$ cat src/rtl/ctrl_sequencer.sv
// Microcoded control sequencer: T-state counter, opcode/flag decode and run/halt state.
// Optional single-step front end enabled by defining CTRL_SEQUENCER_SINGLE_STEP_EN.
module ctrl_sequencer #(
    parameter int MAX_STEPS    = 5,
    parameter bit RESET_HALTED = 1'b0
) (
    input  logic        i_clk,
    input  logic        i_rst,
    input  logic [3:0]  i_opcode,
    input  logic        i_flag_c,
    input  logic        i_flag_z,
    input  logic        i_run,
`ifdef CTRL_SEQUENCER_SINGLE_STEP_EN
    input  logic        i_step_mode,
    input  logic        i_step_btn,
    output logic        o_step_tick,
`endif
    output logic [15:0] o_ctrl,
    output logic [2:0]  o_step,
    output logic        o_halted
);

    localparam logic [15:0] C_HLT = 16'h8000;
    localparam logic [15:0] C_MI  = 16'h4000;
    localparam logic [15:0] C_RI  = 16'h2000;
    localparam logic [15:0] C_RO  = 16'h1000;
    localparam logic [15:0] C_IO  = 16'h0800;
    localparam logic [15:0] C_II  = 16'h0400;
    localparam logic [15:0] C_AI  = 16'h0200;
    localparam logic [15:0] C_AO  = 16'h0100;
    localparam logic [15:0] C_EO  = 16'h0080;
    localparam logic [15:0] C_SU  = 16'h0040;
    localparam logic [15:0] C_BI  = 16'h0020;
    localparam logic [15:0] C_OI  = 16'h0010;
    localparam logic [15:0] C_CE  = 16'h0008;
    localparam logic [15:0] C_CO  = 16'h0004;
    localparam logic [15:0] C_J   = 16'h0002;
    localparam logic [15:0] C_FI  = 16'h0001;

    localparam logic [3:0] OP_NOP = 4'b0000;
    localparam logic [3:0] OP_LDA = 4'b0001;
    localparam logic [3:0] OP_ADD = 4'b0010;
    localparam logic [3:0] OP_SUB = 4'b0011;
    localparam logic [3:0] OP_STA = 4'b0100;
    localparam logic [3:0] OP_LDI = 4'b0101;
    localparam logic [3:0] OP_JMP = 4'b0110;
    localparam logic [3:0] OP_JC  = 4'b0111;
    localparam logic [3:0] OP_JZ  = 4'b1000;
    localparam logic [3:0] OP_OUT = 4'b1110;
    localparam logic [3:0] OP_HLT = 4'b1111;

    localparam logic [2:0] STEP_CEIL = 3'(MAX_STEPS - 1);

    typedef enum logic {
        ST_RUN  = 1'b0,
        ST_HALT = 1'b1
    } state_t;

    state_t      r_state;
    logic [2:0]  r_step;
    logic        r_halted;
    logic [2:0]  w_last_step;
    logic        w_adv;
    logic        w_wrap;
    logic [15:0] w_ctrl;

`ifdef CTRL_SEQUENCER_SINGLE_STEP_EN
    logic r_btn_meta;
    logic r_btn_sync;
    logic r_btn_prev;
    logic w_btn_edge;

    always_ff @(posedge i_clk or negedge i_rst) begin
        if (!i_rst) begin
            r_btn_meta <= 1'b0;
            r_btn_sync <= 1'b0;
            r_btn_prev <= 1'b0;
        end else begin
            r_btn_meta <= i_step_btn;
            r_btn_sync <= r_btn_meta;
            r_btn_prev <= r_btn_sync;
        end
    end

    assign w_btn_edge  = r_btn_sync & ~r_btn_prev;
    assign w_adv       = ~i_step_mode | w_btn_edge;
    assign o_step_tick = w_btn_edge;
`else
    assign w_adv = 1'b1;
`endif

    // Index of the instruction's final step; only meaningful once the opcode is valid (T2+).
    always_comb begin
        w_last_step = 3'd2;
        case (i_opcode)
            OP_LDA, OP_STA: w_last_step = 3'd3;
            OP_ADD, OP_SUB: w_last_step = 3'd4;
            default:        w_last_step = 3'd2;
        endcase
        if (w_last_step > STEP_CEIL) begin
            w_last_step = STEP_CEIL;
        end
    end

    // Every instruction is at least three steps long, so T0/T1 never wrap.
    assign w_wrap = (r_step >= STEP_CEIL) ||
                    ((r_step >= 3'd2) && (r_step >= w_last_step));

    always_ff @(posedge i_clk or negedge i_rst) begin
        if (!i_rst) begin
            r_state  <= RESET_HALTED ? ST_HALT : ST_RUN;
            r_step   <= 3'd0;
            r_halted <= RESET_HALTED;
        end else if (w_adv) begin
            case (r_state)
                ST_RUN: begin
                    if ((r_step == 3'd2) && (i_opcode == OP_HLT)) begin
                        r_state  <= ST_HALT;
                        r_step   <= 3'd0;
                        r_halted <= 1'b1;
                    end else if (w_wrap) begin
                        r_step <= 3'd0;
                    end else begin
                        r_step <= r_step + 3'd1;
                    end
                end
                ST_HALT: begin
                    r_step <= 3'd0;
                    if (i_run) begin
                        r_state  <= ST_RUN;
                        r_halted <= 1'b0;
                    end
                end
                default: begin
                    r_state  <= ST_HALT;
                    r_step   <= 3'd0;
                    r_halted <= 1'b1;
                end
            endcase
        end
    end

    // Microcode ROM; at most one of RO/IO/AO/EO/CO appears in any word.
    always_comb begin
        w_ctrl = 16'h0000;
        if (r_state == ST_RUN) begin
            case (r_step)
                3'd0: w_ctrl = C_CO | C_MI;
                3'd1: w_ctrl = C_RO | C_II | C_CE;
                3'd2: begin
                    case (i_opcode)
                        OP_LDA, OP_ADD, OP_SUB, OP_STA: w_ctrl = C_IO | C_MI;
                        OP_LDI: w_ctrl = C_IO | C_AI;
                        OP_JMP: w_ctrl = C_IO | C_J;
                        OP_JC:  w_ctrl = i_flag_c ? (C_IO | C_J) : 16'h0000;
                        OP_JZ:  w_ctrl = i_flag_z ? (C_IO | C_J) : 16'h0000;
                        OP_OUT: w_ctrl = C_AO | C_OI;
                        OP_HLT: w_ctrl = C_HLT;
                        OP_NOP: w_ctrl = 16'h0000;
                        default: w_ctrl = 16'h0000;
                    endcase
                end
                3'd3: begin
                    case (i_opcode)
                        OP_LDA:         w_ctrl = C_RO | C_AI;
                        OP_ADD, OP_SUB: w_ctrl = C_RO | C_BI;
                        OP_STA:         w_ctrl = C_AO | C_RI;
                        default:        w_ctrl = 16'h0000;
                    endcase
                end
                3'd4: begin
                    case (i_opcode)
                        OP_ADD:  w_ctrl = C_EO | C_AI | C_FI;
                        OP_SUB:  w_ctrl = C_EO | C_SU | C_AI | C_FI;
                        default: w_ctrl = 16'h0000;
                    endcase
                end
                default: w_ctrl = 16'h0000;
            endcase
        end
    end

    // Reset forces the control word quiet immediately, even though RUN/T0 is the reset state.
    assign o_ctrl   = i_rst ? w_ctrl : 16'h0000;
    assign o_step   = r_step;
    assign o_halted = r_halted;

endmodule

$ cat config.mk
export PLATFORM = asap7
export DESIGN_NAME = ctrl_sequencer
export DESIGN_NICKNAME = d
export VERILOG_FILES = /design/src/rtl/ctrl_sequencer.sv
export SDC_FILE = /design/constraint.sdc
export NUM_CORES = 1
export LEC_CHECK = 0
export ABC_AREA = 1
export ABC_CLOCK_PERIOD_IN_PS = 310
export BUFFER_PORTS_ARGS = -buffer_cell BUFx2_ASAP7_75t_R
export CAP_MARGIN = 20
export CORE_MARGIN = 1
export CORE_UTILIZATION = 53
export CORNER = BC
export CTS_CLUSTER_DIAMETER = 8
export DETAILED_ROUTE_END_ITERATION = 8
export PLACE_DENSITY = 0.91
export REMOVE_ABC_BUFFERS = 1
export SLEW_MARGIN = 20
export SYNTH_ARGS = -nofsm -noshare
export SYNTH_HDL_FRONTEND = slang
export SYNTH_SLANG_ARGS = --single-unit
$ cat constraint.sdc
# times in ps, capacitances in fF
create_clock -name i_clk -period 310 [get_ports i_clk]
set_input_delay 31 -clock i_clk [delete_from_list [all_inputs] [get_ports i_clk]]
set_output_delay 31 -clock i_clk [all_outputs]
set_load 2 [all_outputs]
$ cat asap7_excerpts/config.mk
# From asap7/config.mk (excerpt)
# The design's config.mk overrides what is set with ?=.
export DONT_USE_CELLS          = *x1p*_ASAP7* *xp*_ASAP7*
export DONT_USE_CELLS          += SDF* ICG*
export PLACE_DENSITY ?= 0.60
export MIN_ROUTING_LAYER       ?= M2
export MIN_CLK_ROUTING_LAYER   ?= M4
export MAX_ROUTING_LAYER       ?= M7
$ cat asap7_excerpts/tech.lef
# From asap7/lef/asap7_tech_1x_201209.lef (excerpt)
LAYER M1
  TYPE ROUTING ;
  DIRECTION VERTICAL ;
  PITCH 0.036 ;
  WIDTH 0.018 ;
END M1
LAYER M2
  TYPE ROUTING ;
  DIRECTION HORIZONTAL ;
  WIDTH 0.018 ;
  PITCH 0.045 0.036 ;
END M2
LAYER M3
  TYPE ROUTING ;
  DIRECTION VERTICAL ;
  PITCH 0.036 ;
  WIDTH 0.018 ;
END M3
LAYER M4
  TYPE ROUTING ;
  DIRECTION HORIZONTAL ;
  PITCH 0.048 ;
  WIDTH 0.024 ;
END M4
LAYER M5
  TYPE ROUTING ;
  DIRECTION VERTICAL ;
  PITCH 0.048 ;
  WIDTH 0.024 ;
END M5
LAYER M6
  TYPE ROUTING ;
  DIRECTION HORIZONTAL ;
  PITCH 0.064 ;
  WIDTH 0.032 ;
END M6
LAYER M7
  TYPE ROUTING ;
  DIRECTION VERTICAL ;
  PITCH 0.064 ;
  WIDTH 0.032 ;
  TYPE ROUTING ;
  DIRECTION VERTICAL ;
END M7
# From asap7/lef/asap7sc7p5t_28_R_1x_220121a.lef (excerpt)
SITE asap7sc7p5t
  CLASS CORE ;
  SIZE 0.054 BY 0.270 ;
END asap7sc7p5t
$ cat asap7_excerpts/setRC.tcl
# From asap7/setRC.tcl (excerpt)
# kohm/um and fF/um, for estimates until the routed wires are extracted.
set_layer_rc -layer M2 -resistance 4.62311E-02 -capacitance 1.84542E-01
set_layer_rc -layer M3 -resistance 3.63251E-02 -capacitance 1.53955E-01
set_layer_rc -layer M4 -resistance 2.03083E-02 -capacitance 1.89434E-01
set_layer_rc -layer M5 -resistance 1.93005E-02 -capacitance 1.71593E-01
set_layer_rc -layer M6 -resistance 1.18619E-02 -capacitance 1.76146E-01
set_layer_rc -layer M7 -resistance 1.25311E-02 -capacitance 1.47030E-01
set_wire_rc -signal -resistance 3.23151E-02 -capacitance 1.73323E-01
set_wire_rc -clock -resistance 5.13971E-02 -capacitance 1.44549E-01
$ cat asap7_excerpts/cells.lib
/* Parts of the Liberty data used for synthesis and timing (excerpt, values as in the source).
   Cells: for some kinds of gate, the type with the most total area after synthesis (run 1). It also
   covers part of the worst setup path after layout (run 1). Delay tables are given for some arcs of
   that path. Of an arc's conditions, only those that set its delay on the path are kept. Units and
   nominal conditions, the same in each file, are given once. Other cells, attributes and tables are
   omitted. */
/* asap7/lib/NLDM/asap7sc7p5t_INVBUF_RVT_FF_nldm_220122.lib.gz */
library (asap7sc7p5t_INVBUF_RVT_FF_nldm_211120) {
  delay_model : table_lookup;
  capacitive_load_unit (1,ff);
  leakage_power_unit : "1pW";
  time_unit : "1ps";
  voltage_unit : "1V";
  nom_temperature : 0;
  nom_voltage : 0.77;
  operating_conditions (PVT_0P77V_0C) {
    process : 1;
    temperature : 0;
    voltage : 0.77;
  }
  cell (INVx1_ASAP7_75t_R) {
    area : 0.04374;
    leakage_power () {
      value : 32.6162;
    }
    pin (Y) {
      direction : output;
      function : "!A";
    }
    pin (A) {
      direction : input;
      capacitance : 0.683716;
    }
  }
}
/* asap7/lib/NLDM/asap7sc7p5t_OA_RVT_FF_nldm_211120.lib.gz */
library (asap7sc7p5t_OA_RVT_FF_nldm_211120) {
  lu_table_template (delay_template_7x7_x1) {
    variable_1 : input_net_transition;
    variable_2 : total_output_net_capacitance;
  }
  cell (OAI21x1_ASAP7_75t_R) {
    area : 0.11664;
    leakage_power () {
      value : 91.5746;
    }
    pin (Y) {
      direction : output;
      function : "(!A1 * !A2) + (!B)";
    }
    pin (A1) {
      direction : input;
      capacitance : 1.23921;
    }
    pin (A2) {
      direction : input;
      capacitance : 1.07892;
    }
    pin (B) {
      direction : input;
      capacitance : 1.37889;
    }
  }
  cell (OAI22x1_ASAP7_75t_R) {
    area : 0.1458;
    pin (Y) {
      direction : output;
      function : "(!A1 * !A2) + (!B1 * !B2)";
      timing () {
        related_pin : "B1";
        timing_sense : negative_unate;
        timing_type : combinational;
        when : "(A1 * !A2 * !B2)";
        cell_fall (delay_template_7x7_x1) {
          index_1 ("5, 10, 20, 40, 80, 160, 320");
          index_2 ("0.72, 1.44, 2.88, 5.76, 11.52, 23.04, 46.08");
          values ( \
            "7.47174, 8.94624, 11.8601, 17.6394, 29.1255, 52.0381, 97.8716", \
            "8.48095, 9.97192, 12.9081, 18.6677, 30.1556, 53.1165, 98.9349", \
            "10.0124, 11.6986, 14.8424, 20.7056, 32.1841, 55.15, 100.997", \
            "12.1922, 14.174, 17.8559, 24.3908, 36.2996, 59.2779, 104.903", \
            "14.8489, 17.4748, 21.9549, 29.8162, 43.4295, 67.378, 113.186", \
            "17.8819, 21.2531, 27.2686, 37.2791, 53.8069, 81.3138, 129.277", \
            "20.5839, 25.2241, 33.0636, 46.0633, 67.5575, 101.316, 156.404" \
          );
        }
      }
    }
    pin (A1) {
      direction : input;
      capacitance : 1.19764;
    }
    pin (A2) {
      direction : input;
      capacitance : 1.33519;
    }
    pin (B1) {
      direction : input;
      capacitance : 1.10439;
    }
    pin (B2) {
      direction : input;
      capacitance : 1.24926;
    }
  }
}
/* asap7/lib/NLDM/asap7sc7p5t_SIMPLE_RVT_FF_nldm_211120.lib.gz */
library (asap7sc7p5t_SIMPLE_RVT_FF_nldm_250407) {
  lu_table_template (delay_template_7x7) {
    variable_1 : input_net_transition;
    variable_2 : total_output_net_capacitance;
  }
  cell (NAND2x2_ASAP7_75t_R) {
    area : 0.1458;
    cell_leakage_power : 146.047;
    leakage_power () {
      value : 146.047;
    }
    pin (Y) {
      direction : output;
      function : "(!A) + (!B)";
    }
    pin (A) {
      direction : input;
      capacitance : 2.09909;
    }
    pin (B) {
      direction : input;
      capacitance : 2.22176;
    }
  }
  cell (NOR2x1_ASAP7_75t_R) {
    area : 0.08748;
    cell_leakage_power : 45.8729;
    leakage_power () {
      value : 45.8729;
    }
    pin (Y) {
      direction : output;
      function : "(!A * !B)";
    }
    pin (A) {
      direction : input;
      capacitance : 1.08944;
    }
    pin (B) {
      direction : input;
      capacitance : 1.10419;
    }
  }
  cell (NOR2x2_ASAP7_75t_R) {
    area : 0.1458;
    pin (Y) {
      direction : output;
      function : "(!A * !B)";
      timing () {
        related_pin : "B";
        timing_sense : negative_unate;
        timing_type : combinational;
        cell_fall (delay_template_7x7) {
          index_1 ("5, 10, 20, 40, 80, 160, 320");
          index_2 ("1.44, 2.88, 5.76, 11.52, 23.04, 46.08, 92.16");
          values ( \
            "5.86813, 7.70801, 11.1926, 17.9782, 31.4243, 58.2218, 111.784", \
            "7.20706, 9.18673, 12.7118, 19.545, 33.0224, 59.8424, 113.377", \
            "8.93499, 11.553, 15.7468, 22.679, 36.2024, 63.0602, 116.682", \
            "11.2469, 14.6501, 20.1329, 28.7236, 42.6161, 69.531, 123.135", \
            "14.3224, 18.793, 26.023, 37.358, 54.6758, 82.4575, 136.105", \
            "18.4472, 24.3319, 33.7411, 48.7668, 71.5415, 106.529, 162.142", \
            "23.7494, 31.6237, 44.0818, 63.6772, 93.9787, 140.067, 210.148" \
          );
        }
      }
    }
    pin (A) {
      direction : input;
      capacitance : 2.10831;
    }
    pin (B) {
      direction : input;
      capacitance : 2.22658;
    }
  }
}
/* asap7/lib/NLDM/asap7sc7p5t_SEQ_RVT_FF_nldm_220123.lib */
library (asap7sc7p5t_SEQ_RVT_FF_nldm_220123) {
  cell (DFFASRHQNx1_ASAP7_75t_R) {
    area : 0.37908;
    leakage_power () {
      value : 190.671;
    }
    pin (QN) {
      direction : output;
      function : "IQN";
    }
    pin (CLK) {
      direction : input;
      capacitance : 0.503152;
    }
    pin (D) {
      direction : input;
      capacitance : 0.623429;
    }
    pin (RESETN) {
      direction : input;
      capacitance : 0.802909;
    }
    pin (SETN) {
      direction : input;
      capacitance : 1.16446;
    }
    ff (IQN,IQNN) {
      clear : "!SETN";
      clocked_on : "CLK";
      next_state : "!D";
      preset : "!RESETN";
    }
  }
}
Word-level counts from Yosys, hierarchy flattened --
Index checks and enable logic that the tools add are counted.
Operators by class: order comparisons 4, reduce and logical (&&, ||, !) cells 8, add/sub/neg operators 1, muxes and demuxes 19, eq/ne operators 16, bitwise gates (word level) 1
Operator list (count):
- one-hot mux 16 bit (7 select lines) | 1
- one-hot mux 16 bit (5 select lines) | 1
- one-hot mux 14 bit (3 select lines) | 1
- two-way mux 16 bit | 2
- two-way mux 12 bit | 2
- one-hot mux 10 bit (2 select lines) | 1
- == test 4 x 3 -> 1 bit (second input constant) | 4
- == test 4 bit (second input constant) | 3
- one-hot mux 3 bit (2 select lines) | 2
- two-way mux 3 bit | 3
- == test 4 x 2 -> 1 bit (second input constant) | 2
- == test 3 x 2 -> 1 bit (second input constant) | 2
- == test 4 x 1 -> 1 bit (second input constant) | 1
- two-way mux 1 bit | 4
- != test 2 bit (second input constant) | 2
- one-hot mux 1 bit (2 select lines) | 2
- OR reduction 2 bit | 2
- OR reduction 4 bit | 1
- adder 3 x 1 -> 3 bit (second input constant) | 1
- == test 3 x 1 -> 1 bit (second input constant) | 1
- == test 3 bit (second input constant) | 1
- >= comparator 3 x 2 -> 1 bit (second input constant) | 1
- >= comparator 3 bit | 1
- >= comparator 3 bit (second input constant) | 1
- other kinds (6) | 7
Word-level totals: register bits after elaboration 5, input port bits 9, word-level logic and storage cells 52, output and inout bits 20

Depth between registers and ports, before layout --
Gate-level depths: netlist (run 1).
word-level depth 11, gate-level depth with buffers 6, mapped depth without buffers 5

Worst setup path after synthesis (run 1) --
No wires, ideal clock.
path type register to output, from reg r_step[2], in the netlist o_step[2], to out o_ctrl[7], path slack 128.3 ps, required time 279.0 ps, path buffers 1, arrival 150.7 ps, stages on the path, launching flop included 6, cells stage by stage DFFASRHQNx1 > INVx6 > NAND2x2 > OR4x2 > INVx2 > BUFx2
On the way: cells in the longest elaborated chain, start to end 4, elaborated cells between the ends (all ways) 8, classes of those cells eq/ne: 4; mux: 3; reduce/logical: 1
Ends and longest elaborated chain:
- start, declared | line 60 | logic [2:0] r_step;
- start signal, assigned | line 124 | r_step <= r_step + 3'd1;
- == test 3 bit (tied with other cells) | line 147 | case (r_step)
- one-hot mux 16 bit (5 select lines) * | line 147
- two-way mux 16 bit * | line 146 | if (r_state == ST_RUN) begin
- two-way mux 16 bit * | line 184 | assign o_ctrl = i_rst ? w_ctrl : 16'h0000;
- end, declared | line 18 | output logic [15:0] o_ctrl,
Every way passes the cells marked *; elsewhere a longest branch is shown, timed or not.

Final worst setup path (run 1) --
from reg r_step[2], in the netlist o_step[2], to out o_ctrl[8]
The elaborated chain is that of the path after synthesis.

The excerpt's cells in the synthesized netlist (run 1) --
Instances and area:
- DFFASRHQNx1 | count 5, area of all instances 1.895 sq um
- NAND2x2 | count 6, area of all instances 0.875 sq um
- NOR2x1 | count 10, area of all instances 0.875 sq um
- NOR2x2 | count 5, area of all instances 0.729 sq um
- INVx1 | count 15, area of all instances 0.656 sq um
- OAI21x1 | count 5, area of all instances 0.583 sq um
- OAI22x1 | count 1, area of all instances 0.146 sq um
- types not in the excerpt (18) | count 40, area of all instances 4.053 sq um
- total | count 87, area of all instances 9.812 sq um

Worst setup path after layout (run 1), arc by arc --
Extracted parasitics: loads include the wires, and delays are computed at the effective capacitance, not at the whole load.
Start of the path: path type register to output, clock arrival at the launching flip-flop 25.9 ps
Arcs:
- DFFASRHQNx1 | timing arc CLK->QN, edge in and out rise->fall, wire delay to the input 0.0 ps, input transition 8.4 ps, fanout 5, load 9.93 fF, cell delay 68.2 ps
- NAND2x2 | timing arc B->Y, edge in and out fall->rise, wire delay to the input 1.0 ps, input transition 63.7 ps, fanout 3, load 4.79 fF, cell delay 25.2 ps
- NOR2x2 | timing arc B->Y, edge in and out rise->fall, wire delay to the input 0.3 ps, input transition 30.4 ps, fanout 4, load 5.05 fF, cell delay 16.7 ps
- NAND2x2 | timing arc B->Y, edge in and out fall->rise, wire delay to the input 0.3 ps, input transition 30.3 ps, fanout 4, load 5.06 fF, cell delay 18.8 ps
- OAI22x1 | timing arc B1->Y, edge in and out rise->fall, wire delay to the input 0.3 ps, input transition 23.6 ps, fanout 1, load 0.63 fF, cell delay 10.2 ps
- BUFx2 | timing arc A->Y, edge in and out fall->fall, wire delay to the input 0.0 ps, input transition 13.4 ps, fanout 1, load 2.11 fF, cell delay 17.0 ps
End of the path: arrival 184.1 ps, required time 279.0 ps, path slack 94.9 ps

==> results.ini, run 1 <==
[run]
maxCapViolations=0

[sta]
slew_headroom=0.773
min_period_over_period=0.694
finalHoldViolations=0
tightest_slew_ps=72.5
whs_ps=4.87
fin_crit_ps=215
setup-tns-final_ps=0
fin_skew_ps=1.01
max_freq_mhz=4650
rsz0062_at_grt=false
setup_viol=0
slew_violations=0

[floorplanning]
die-area_um2=39.7
fp-row-count=15
start_util=0.568
core_area_um2=17.3
die_w_um=6.30
die_h_um=6.30
io-pin-count=29

[yosys]
yosys_register_bits=5
async_reset_ff_frac=1.00
syn-cell-area_um2=9.81
yosysTopAreaCellShare=0.193
synthCells=87
synth_area_leader_cell=DFFASRHQNx1
synth_cell_types=25
yosys_warnings=1
syn_area_per_cell_um2=0.113
synth_ff_type=DFFASRHQNx1
ys_seq_area_frac=0.193
netlist_top_cells_area=DFFASRHQNx1, NAND2x2, NOR2x1, NOR2x2, NAND2x1

[power_and_ir_drop]
ir_worst_vdd_v=0.00450
clkPwrFrac=0.138
p_leak_nw=7.04
p_sw_frac=0.505
power.switching_mw=0.0969
power_frac_seq=0.273
internal_power_mw=0.0949
p_comb_frac=0.589
powerDensity_nw_per_um2=15000

[clocking]
cts_tree=built
clock_path_buffers=2
postCtsSetupBuffers=0
clockRootBuffer=BUFx2
hold_buffers=0
clk_latency_ps=26
path_clk_slew_ps=8
htree_levels=1
cts_resized=0
numClockSinks=5
numCtsBuffers=3

[setup_path]
crit_start=o_step[2]$_DFF_PN0_
worstPathRequired_ps=279
crit_fanout=5
end_kind=primary output
cp_cell_sequence=NAND2x2 > NOR2x2 > NAND2x2 > OAI22x1 > BUFx2
slowest_stage=DFFASRHQNx1
cp_num_buf_inv=1
crit_top_cell=NAND2x2
path_class=register to primary output
path_delay_family=flip-flops
crit_path_start_kind=register
arrival_ps=184
slowest_delay_ps=68
r2r-start=o_step[2]$_DFF_PN0_

[routing]
routed_wl_um=186
viasPerCell=5.46
first_pass_iters=2
vias=814
post-route-drc-count=0
wire_per_inst_um=1.25
drtAntennaViolNets=0
m2_length_um=63
m3_length_um=96
routed-wl-m4_um=17
drt-initial-drc-count=21

[finish]
drive_gt1_frac=0.462
fin_area_um2=12.8
regArea_um2=1.90
area_growth_pct=30.6
multi_input_area_um2=6.49
finalNetCount=129
nFillCells=97
antenna-diode-count=0
fin_util=0.742

[grt]
grt.total_usage=0.0629
first_global_vias=829
overflow=0
grt_max_degree=11
grt_pass1_wl_um=329

[placed_design]
detailedPlacementHpwl_um=167
gp_congestion=0.462
port_buffers=28
placed_area_um2=12.5

[hold_path]
min_path_type=input port to async pin

[outcome]
status=finished clean

[power groups by stage]
stage	combinational, mW	sequential (mW)	clock [mW]
after global placement	0.112	0.0523	0
after detailed placement	0.114	0.0528	0
after CTS	0.114	0.0524	0.0268
final	0.113	0.0524	0.0265
after floorplan	0.0847	0.0509	0
after global routing	0.119	0.0536	0.0282
[final cells by class]
class / count / area share
Multi-Input combinational cell: 57 / 0.506
Timing Repair Buffer: 28 / 0.159
Sequential cell: 5 / 0.148
Inverter: 20 / 0.0785
Tap cell: 30 / 0.0683
Clock buffer: 4 / 0.0228
Tie cell: 5 / 0.0171
[worst paths after layout]
kind                            cells past startpoint                   end  slack [ps]
worst max-delay path                                5             o_ctrl[8]          95
worst min-delay path                                1  o_halted$_DFFE_PN0P_           5
worst max register to register                      4   o_step[1]$_DFF_PN0_         156
worst min register to register                      1  o_halted$_DFFE_PN0P_          40
max in group asynchronous                           1     r_state$_DFF_PN0_         293
min in group i_clk                                  2     r_state$_DFF_PN0_          12
[metal layers]
metal | up-vias | global-route usage | share of wire
M5 | 0 | 0.0242 | 0.048
M4 | 16 | 0.0320 | 0.091
M7 | - | 0 | 0
M3 | 46 | 0.134 | 0.52
M6 | 0 | 0 | 0
M1 | 323 | - | -
M2 | 429 | 0.115 | 0.34
[metrics by stage]
step                      power, mW  worst slack, ps  instances
after floorplan               0.136              142         87
after global placement        0.164              126        145
after detailed placement      0.167              124        145
after CTS                     0.193             95.2        149
after global routing          0.201             88.4        149
final                         0.192             94.9        149
[cell usage in the layout (no fill, tap or decap), types with 2 or more instances in the layout]
cell type    synthesis  final
AND3x1               3      3
INVx2                4      4
AND2x2               4      4
NOR2x1              10     10
AOI21x1              3      3
NOR2x2               5      5
OAI21x1              5      5
INVx1               15     15
AND4x1               2      2
NOR3x1               4      4
NAND2x2              6      6
BUFx2                2     32
DFFASRHQNx1          5      5
TIEHIx1              1      5
NAND2x1              8      8
[cell usage after synthesis (3+ instances only)]
library cell / count
NOR3x1: 4
NAND2x1: 8
OAI21x1: 5
NAND2x2: 6
NOR2x2: 5
INVx1: 15
AOI21x1: 3
NOR2x1: 10
AND2x2: 4
INVx2: 4
AND3x1: 3
DFFASRHQNx1: 5
[state kept, by name, indices dropped and copies added (netlist names)]
| name | cells |
|---|---|
| o_step | 3 |
| o_halted | 1 |
| r_state | 1 |
[cell families (layout without fill, tap and decap cells)]
kind of cell,count (synthesis),in the layout,synth area share
other,1,5,0.00446
DFF,5,5,0.193
AOI/OAI and AO/OA,11,11,0.134
and+or+nand+nor,46,46,0.527
buffers and inverters,24,52,0.141
Note: power is estimated with default switching activity, not from simulation.
==> run 2, diff against run 1 <==
Settings changed: ABC_CLOCK_PERIOD_IN_PS 310 to 175, CORE_UTILIZATION 53 to 45, PLACE_DENSITY 0.91 to 0.83.
Clock period 310 ps to 175 ps, I/O delays scaled along.
==> results.ini, run 2 (synthesis results as in run 1) <==
[placed_design]
placed_area_um2=12.8  ; +2.6%
port_buffers=28  ; unchanged
detailedPlacementHpwl_um=161  ; -3.6%
pre_cts_slack_ps=14.3  ; -110 ps
gp_congestion=0.458  ; -0.93%

[routing]
m3_length_um=97  ; +1.0%
routed_wl_um=193  ; +3.8%
routed-wl-m4_um=20  ; +18%
wire_per_inst_um=1.17  ; -6.3%
first_pass_iters=2  ; unchanged
m2_length_um=64  ; +1.6%
drt-initial-drc-count=4  ; -81%
post-route-drc-count=0  ; unchanged
vias=856  ; +5.2%
viasPerCell=5.19  ; -5.0%
drtAntennaViolNets=0  ; unchanged

[outcome]
violations=setup timing
status=finished with violations

[floorplanning]
start_util=0.495  ; -0.0731
fp-row-count=16  ; +1
die_h_um=6.67  ; +5.8%
die-area_um2=44.5  ; +12%
die_w_um=6.67  ; +5.8%
io-pin-count=29  ; unchanged
core_area_um2=19.8  ; +15%

[finish]
area_growth_pct=48.4
antenna-diode-count=0  ; unchanged
final_common_cell=BUFx2
drive_gt1_frac=0.534  ; +0.0716
layout_common_cells=BUFx2, BUFx3, INVx1, NOR2x1
largest_register_ffs=3  ; unchanged
fin_util=0.735  ; -0.00721
finalNetCount=143  ; +11%
nFillCells=122  ; +26%
fin_area_um2=14.6  ; +14%

[grt]
grt_pass1_wl_um=335  ; +1.8%
grt.total_usage=0.0598  ; -0.00318
first_global_vias=846  ; +2.1%
grt_max_degree=11  ; unchanged
overflow=0  ; unchanged

[setup_path]
r2r-start=o_step[0]$_DFF_PN0_
cp_num_buf_inv=4  ; +3
worstPathRequired_ps=158  ; -122 ps
slowest_stage=DFFASRHQNx1
crit_start=o_step[2]$_DFF_PN0_
path_delay_family=buffers and inverters
end_kind=primary output
critPathCapture=o_ctrl[0]
rr_worst_depth=6  ; +2
ff2ff_setup_slack_ps=32  ; -124 ps
critical_path_depth=6  ; +1
timing.rr.end=o_step[1]$_DFF_PN0_
path_class=register to primary output
cp_cell_sequence=BUFx6f > INVx6 > NAND2x2 > OR4x2 > INVx2 > BUFx2
crit_fanout=4  ; -1
crit_path_start_kind=register
arrival_ps=161  ; -23 ps
slowest_delay_ps=42  ; -27 ps

[clocking]
clockRootBuffer=BUFx2
path_clk_slew_ps=10  ; about the same
numCtsBuffers=3  ; unchanged
htree_levels=1  ; unchanged
clk_latency_ps=27  ; about the same
numClockSinks=5  ; unchanged
cts_tree=built
clock_path_buffers=2  ; unchanged

[sta]
tightest_slew_ps=42.0  ; -30.5 ps
min_period_over_period=1.02
fin_crit_ps=178
slew_violations=0  ; unchanged
max_freq_mhz=5610
rsz0062_at_grt=true
fin_skew_ps=1.60  ; +0.592 ps
setup_viol=4  ; +4
slew_headroom=0.869  ; +0.0953
worst_slack_ps=-3.15  ; -98.0 ps
finalHoldViolations=0  ; unchanged

[power_and_ir_drop]
ir_worst_vdd_v=0.00897  ; +99%
power_mw=0.410  ; +110%
powerDensity_nw_per_um2=28100  ; +88%
p_leak_nw=9.37  ; +33%

[hold_path]
min_path_type=input port to async pin

[run]
maxCapViolations=0  ; unchanged

run 2: cell types whose count changed in the layout (fill, tap and decap cells not counted), sizes merged:
| cell | previous run | this run |
|---|---|---|
| BUF | 32 | 46 |
run 2: worst register-to-register path: stages, from the launching register on:
cell         delay [ps]
DFFASRHQNx1          41
BUFx6f               19
NAND2x2              15
NOR2x2               14
BUFx3                17
AO21x1               17
NOR2x1                8
run 2: per-stage QoR:
stage | hold WS (ps) | setup TNS (ps) | cells
floorplan | 0.597 | 0 | 87
global placement | 22.4 | 0 | 150
detailed placement | 22.4 | 0 | 150
CTS | 1.71 | -11.3 | 162
global route | 1.43 | -37.5 | 165
finish | 1.35 | -11.0 | 165
run 2: worst min-delay path by stage:
stage / start / end / slack, ps / depth (start not counted)
4_1_cts: i_rst / o_step[2]$_DFF_PN0_ / 2 / 2
2_1_floorplan: i_rst / o_halted$_DFFE_PN0P_ / 0.6 / 0
3_5_place_dp: i_rst / o_halted$_DFFE_PN0P_ / 22 / 1
3_3_place_gp: i_rst / o_halted$_DFFE_PN0P_ / 22 / 1
6_report: i_rst / o_step[2]$_DFF_PN0_ / 1 / 2
5_1_grt: i_rst / o_step[2]$_DFF_PN0_ / 1 / 2
run 2: cell type report:
class | instances | area (um^2) | share of cell area
clock buffers | 4 | 0.292 | 0.0200
inverters | 20 | 1.02 | 0.0701
repair buffers | 42 | 3.66 | 0.251
well taps | 32 | 0.933 | 0.0641
flip-flops and latches | 5 | 1.90 | 0.130
tie cells | 5 | 0.219 | 0.0150
multi-input cells | 57 | 6.55 | 0.449
run 2: timing repair:
action / 4_1_cts / 5_1_grt
resized for setup: 3 / 11
endpoints found under the hold margin: 6 / 0
setup buffers: 6 / 3
pin swaps: 4 / 5
hold buffers: 2 / 0
endpoints found under the setup margin: 14 / 12
gates cloned: 0 / 0
run 2: metal layers:
metal / vias up / track usage / part of all wire
M2: 439 / 0.114 / 0.33
M1: 351 / - / -
M3: 50 / 0.120 / 0.50
M5: 0 / 0.0278 / 0.052
M7: - / 0 / 0
M6: 0 / 0 / 0
M4: 16 / 0.0311 / 0.10
run 2: power breakdown:
part           switching [mW]  internal (mW)  total [mW]
sequential            0.00943         0.0576      0.0670
clock                  0.0185         0.0299      0.0484
combinational           0.161          0.133       0.294
total                   0.189          0.220       0.410
==> run 3, diff against run 2 <==
Settings changed: PLACE_DENSITY 0.83 to 0.78.
==> results.ini, run 3 (synthesis results as in run 1) <==
[sta]
min_period_over_period=1.05  ; +0.0311
setup-tns-final_ps=-22.0  ; -11.0 ps
worst_slack_ps=-8.60  ; -5.44 ps
setup_viol=8  ; +4
fin_skew_ps=1.33  ; -0.267 ps
whs_ps=2.44  ; +1.09 ps
rsz0062_at_grt=true
finalHoldViolations=0  ; unchanged
fin_crit_ps=184  ; +5.44 ps
max_freq_mhz=5450  ; -3.0%
tightest_slew_ps=42.9  ; +0.875 ps
slew_violations=0  ; unchanged
slew_headroom=0.866  ; -0.00273

[floorplanning]
fp-row-count=16  ; unchanged
start_util=0.495  ; unchanged
io-pin-count=29  ; unchanged
die_w_um=6.67  ; unchanged
core_area_um2=19.8  ; unchanged
die-area_um2=44.5  ; unchanged
die_h_um=6.67  ; unchanged

[setup_path]
worstPathRequired_ps=158  ; about the same
end_kind=primary output
crit_start=o_step[1]$_DFF_PN0_
crit_path_start_kind=register
r2r-start=o_step[1]$_DFF_PN0_
arrival_ps=166  ; +5 ps
path_class=register to primary output
crit_fanout=5  ; +1

[placed_design]
port_buffers=28  ; unchanged
placed_cells=150  ; unchanged
detailedPlacementHpwl_um=164  ; +1.5%
gp_congestion=0.462  ; +0.85%

[finish]
drive_gt1_frac=0.541  ; +0.00691
multi_input_area_um2=6.55  ; unchanged
layout_common_cells=BUFx3, BUFx2, INVx1, NOR2x1, NAND2x1
area_growth_pct=51.0
finalNetCount=145  ; +1.4%
nFillCells=118  ; -3.3%
regArea_um2=1.90  ; unchanged
antenna-diode-count=0  ; unchanged
final_common_cell=BUFx3
largest_register_ffs=3  ; unchanged
layout.cells.non_filler=167  ; +1.2%

[power_and_ir_drop]
p_leak_nw=9.66  ; +3.1%
powerDensity_nw_per_um2=28700  ; +2.0%
ir_worst_vdd_v=0.00941  ; +5.0%

[routing]
wire_per_inst_um=1.21  ; +3.4%
m3_length_um=102  ; +5.2%
viasPerCell=4.90  ; -5.5%
m2_length_um=66  ; +3.1%
routed_wl_um=202  ; +4.7%
routed-wl-m4_um=21  ; +5.0%
drt-initial-drc-count=9  ; +5
first_pass_iters=2  ; unchanged
vias=819  ; -4.3%
drtAntennaViolNets=0  ; unchanged
post-route-drc-count=0  ; unchanged

[hold_path]
min_path_type=input port to async pin

[outcome]
violations=setup timing
status=finished with violations

[grt]
grt_max_degree=11  ; unchanged
overflow=0  ; unchanged
grt_pass1_wl_um=335  ; unchanged
grt.total_usage=0.0591  ; -0.000679
first_global_vias=876  ; +3.5%

[clocking]
clock_path_buffers=2  ; unchanged
path_clk_slew_ps=9  ; about the same
cts_tree=built
numCtsBuffers=3  ; unchanged
numClockSinks=5  ; unchanged
clockRootBuffer=BUFx2
clk_latency_ps=27  ; about the same
htree_levels=1  ; unchanged

[run]
maxCapViolations=0  ; unchanged

[run 3: cell count changes in the layout (fill, tap and decap cells not counted), sizes merged]
cell | previous run | this run
BUF | 46 | 48
[run 3: report_power, final]
| part | switching, mW | internal, mW |
|---|---|---|
| clock | 0.0179 | 0.0299 |
| sequential | 0.0151 | 0.0577 |
| combinational | 0.160 | 0.145 |
| total | 0.193 | 0.232 |
[run 3: cell type report]
cell class              instances  area share
multi-input cells              57       0.442
flip-flops and latches          5       0.128
repair buffers                 44       0.263
clock buffers                   4      0.0197
well taps                      32      0.0630
inverters                      20      0.0699
tie cells                       5      0.0148
[run 3: worst paths after layout]
| kind | endpoint | slack (ps) | cells after the start |
|---|---|---|---|
| max | o_ctrl[14] | -9 | 6 |
| min | r_state$_DFF_PN0_ | 2 | 2 |
| max reg2reg | o_step[0]$_DFF_PN0_ | 26 | 7 |
| min reg2reg | o_halted$_DFFE_PN0P_ | 40 | 1 |
| max in group asynchronous | o_step[2]$_DFF_PN0_ | 162 | 2 |
| min in group i_clk | r_state$_DFF_PN0_ | 9 | 3 |
[run 3: layer usage]
| layer | share of wire | track usage |
|---|---|---|
| M2 | 0.33 | 0.107 |
| M3 | 0.50 | 0.124 |
| M4 | 0.10 | 0.0311 |
| M5 | 0.059 | 0.0268 |
| M6 | 0 | 0 |
| M7 | 0 | 0 |
[run 3: worst max-delay path: stages (launching register included)]
cell	delay, ps
DFFASRHQNx1	56
BUFx3	23
INVx3	6
OAI21x1	12
OAI21x1	15
NOR2x1	11
BUFx3	15
[run 3: what timing repair did]
item | CTS | global route
hold buffers | 2 | 0
hold endpoints to repair | 6 | 0
gates resized for setup | 11 | 11
pin swaps | 9 | 6
setup buffers | 9 | 2
setup endpoints to repair | 14 | 15
gates cloned | 0 | 0
[run 3: stage by stage]
| step | total power [mW] | util | setup WS, ps | instance area (um^2) |
|---|---|---|---|---|
| 6_report | 0.425 | 0.747 | -8.60 | 14.8 |
| 5_1_grt | 0.441 | 0.747 | -13.7 | 14.8 |
| 4_1_cts | 0.404 | 0.725 | -6.91 | 14.4 |
| 3_5_place_dp | 0.302 | 0.648 | 13.8 | 12.8 |
| 3_3_place_gp | 0.299 | 0.648 | 15.7 | 12.8 |
| 2_1_floorplan | 0.240 | - | 20.3 | 9.61 |
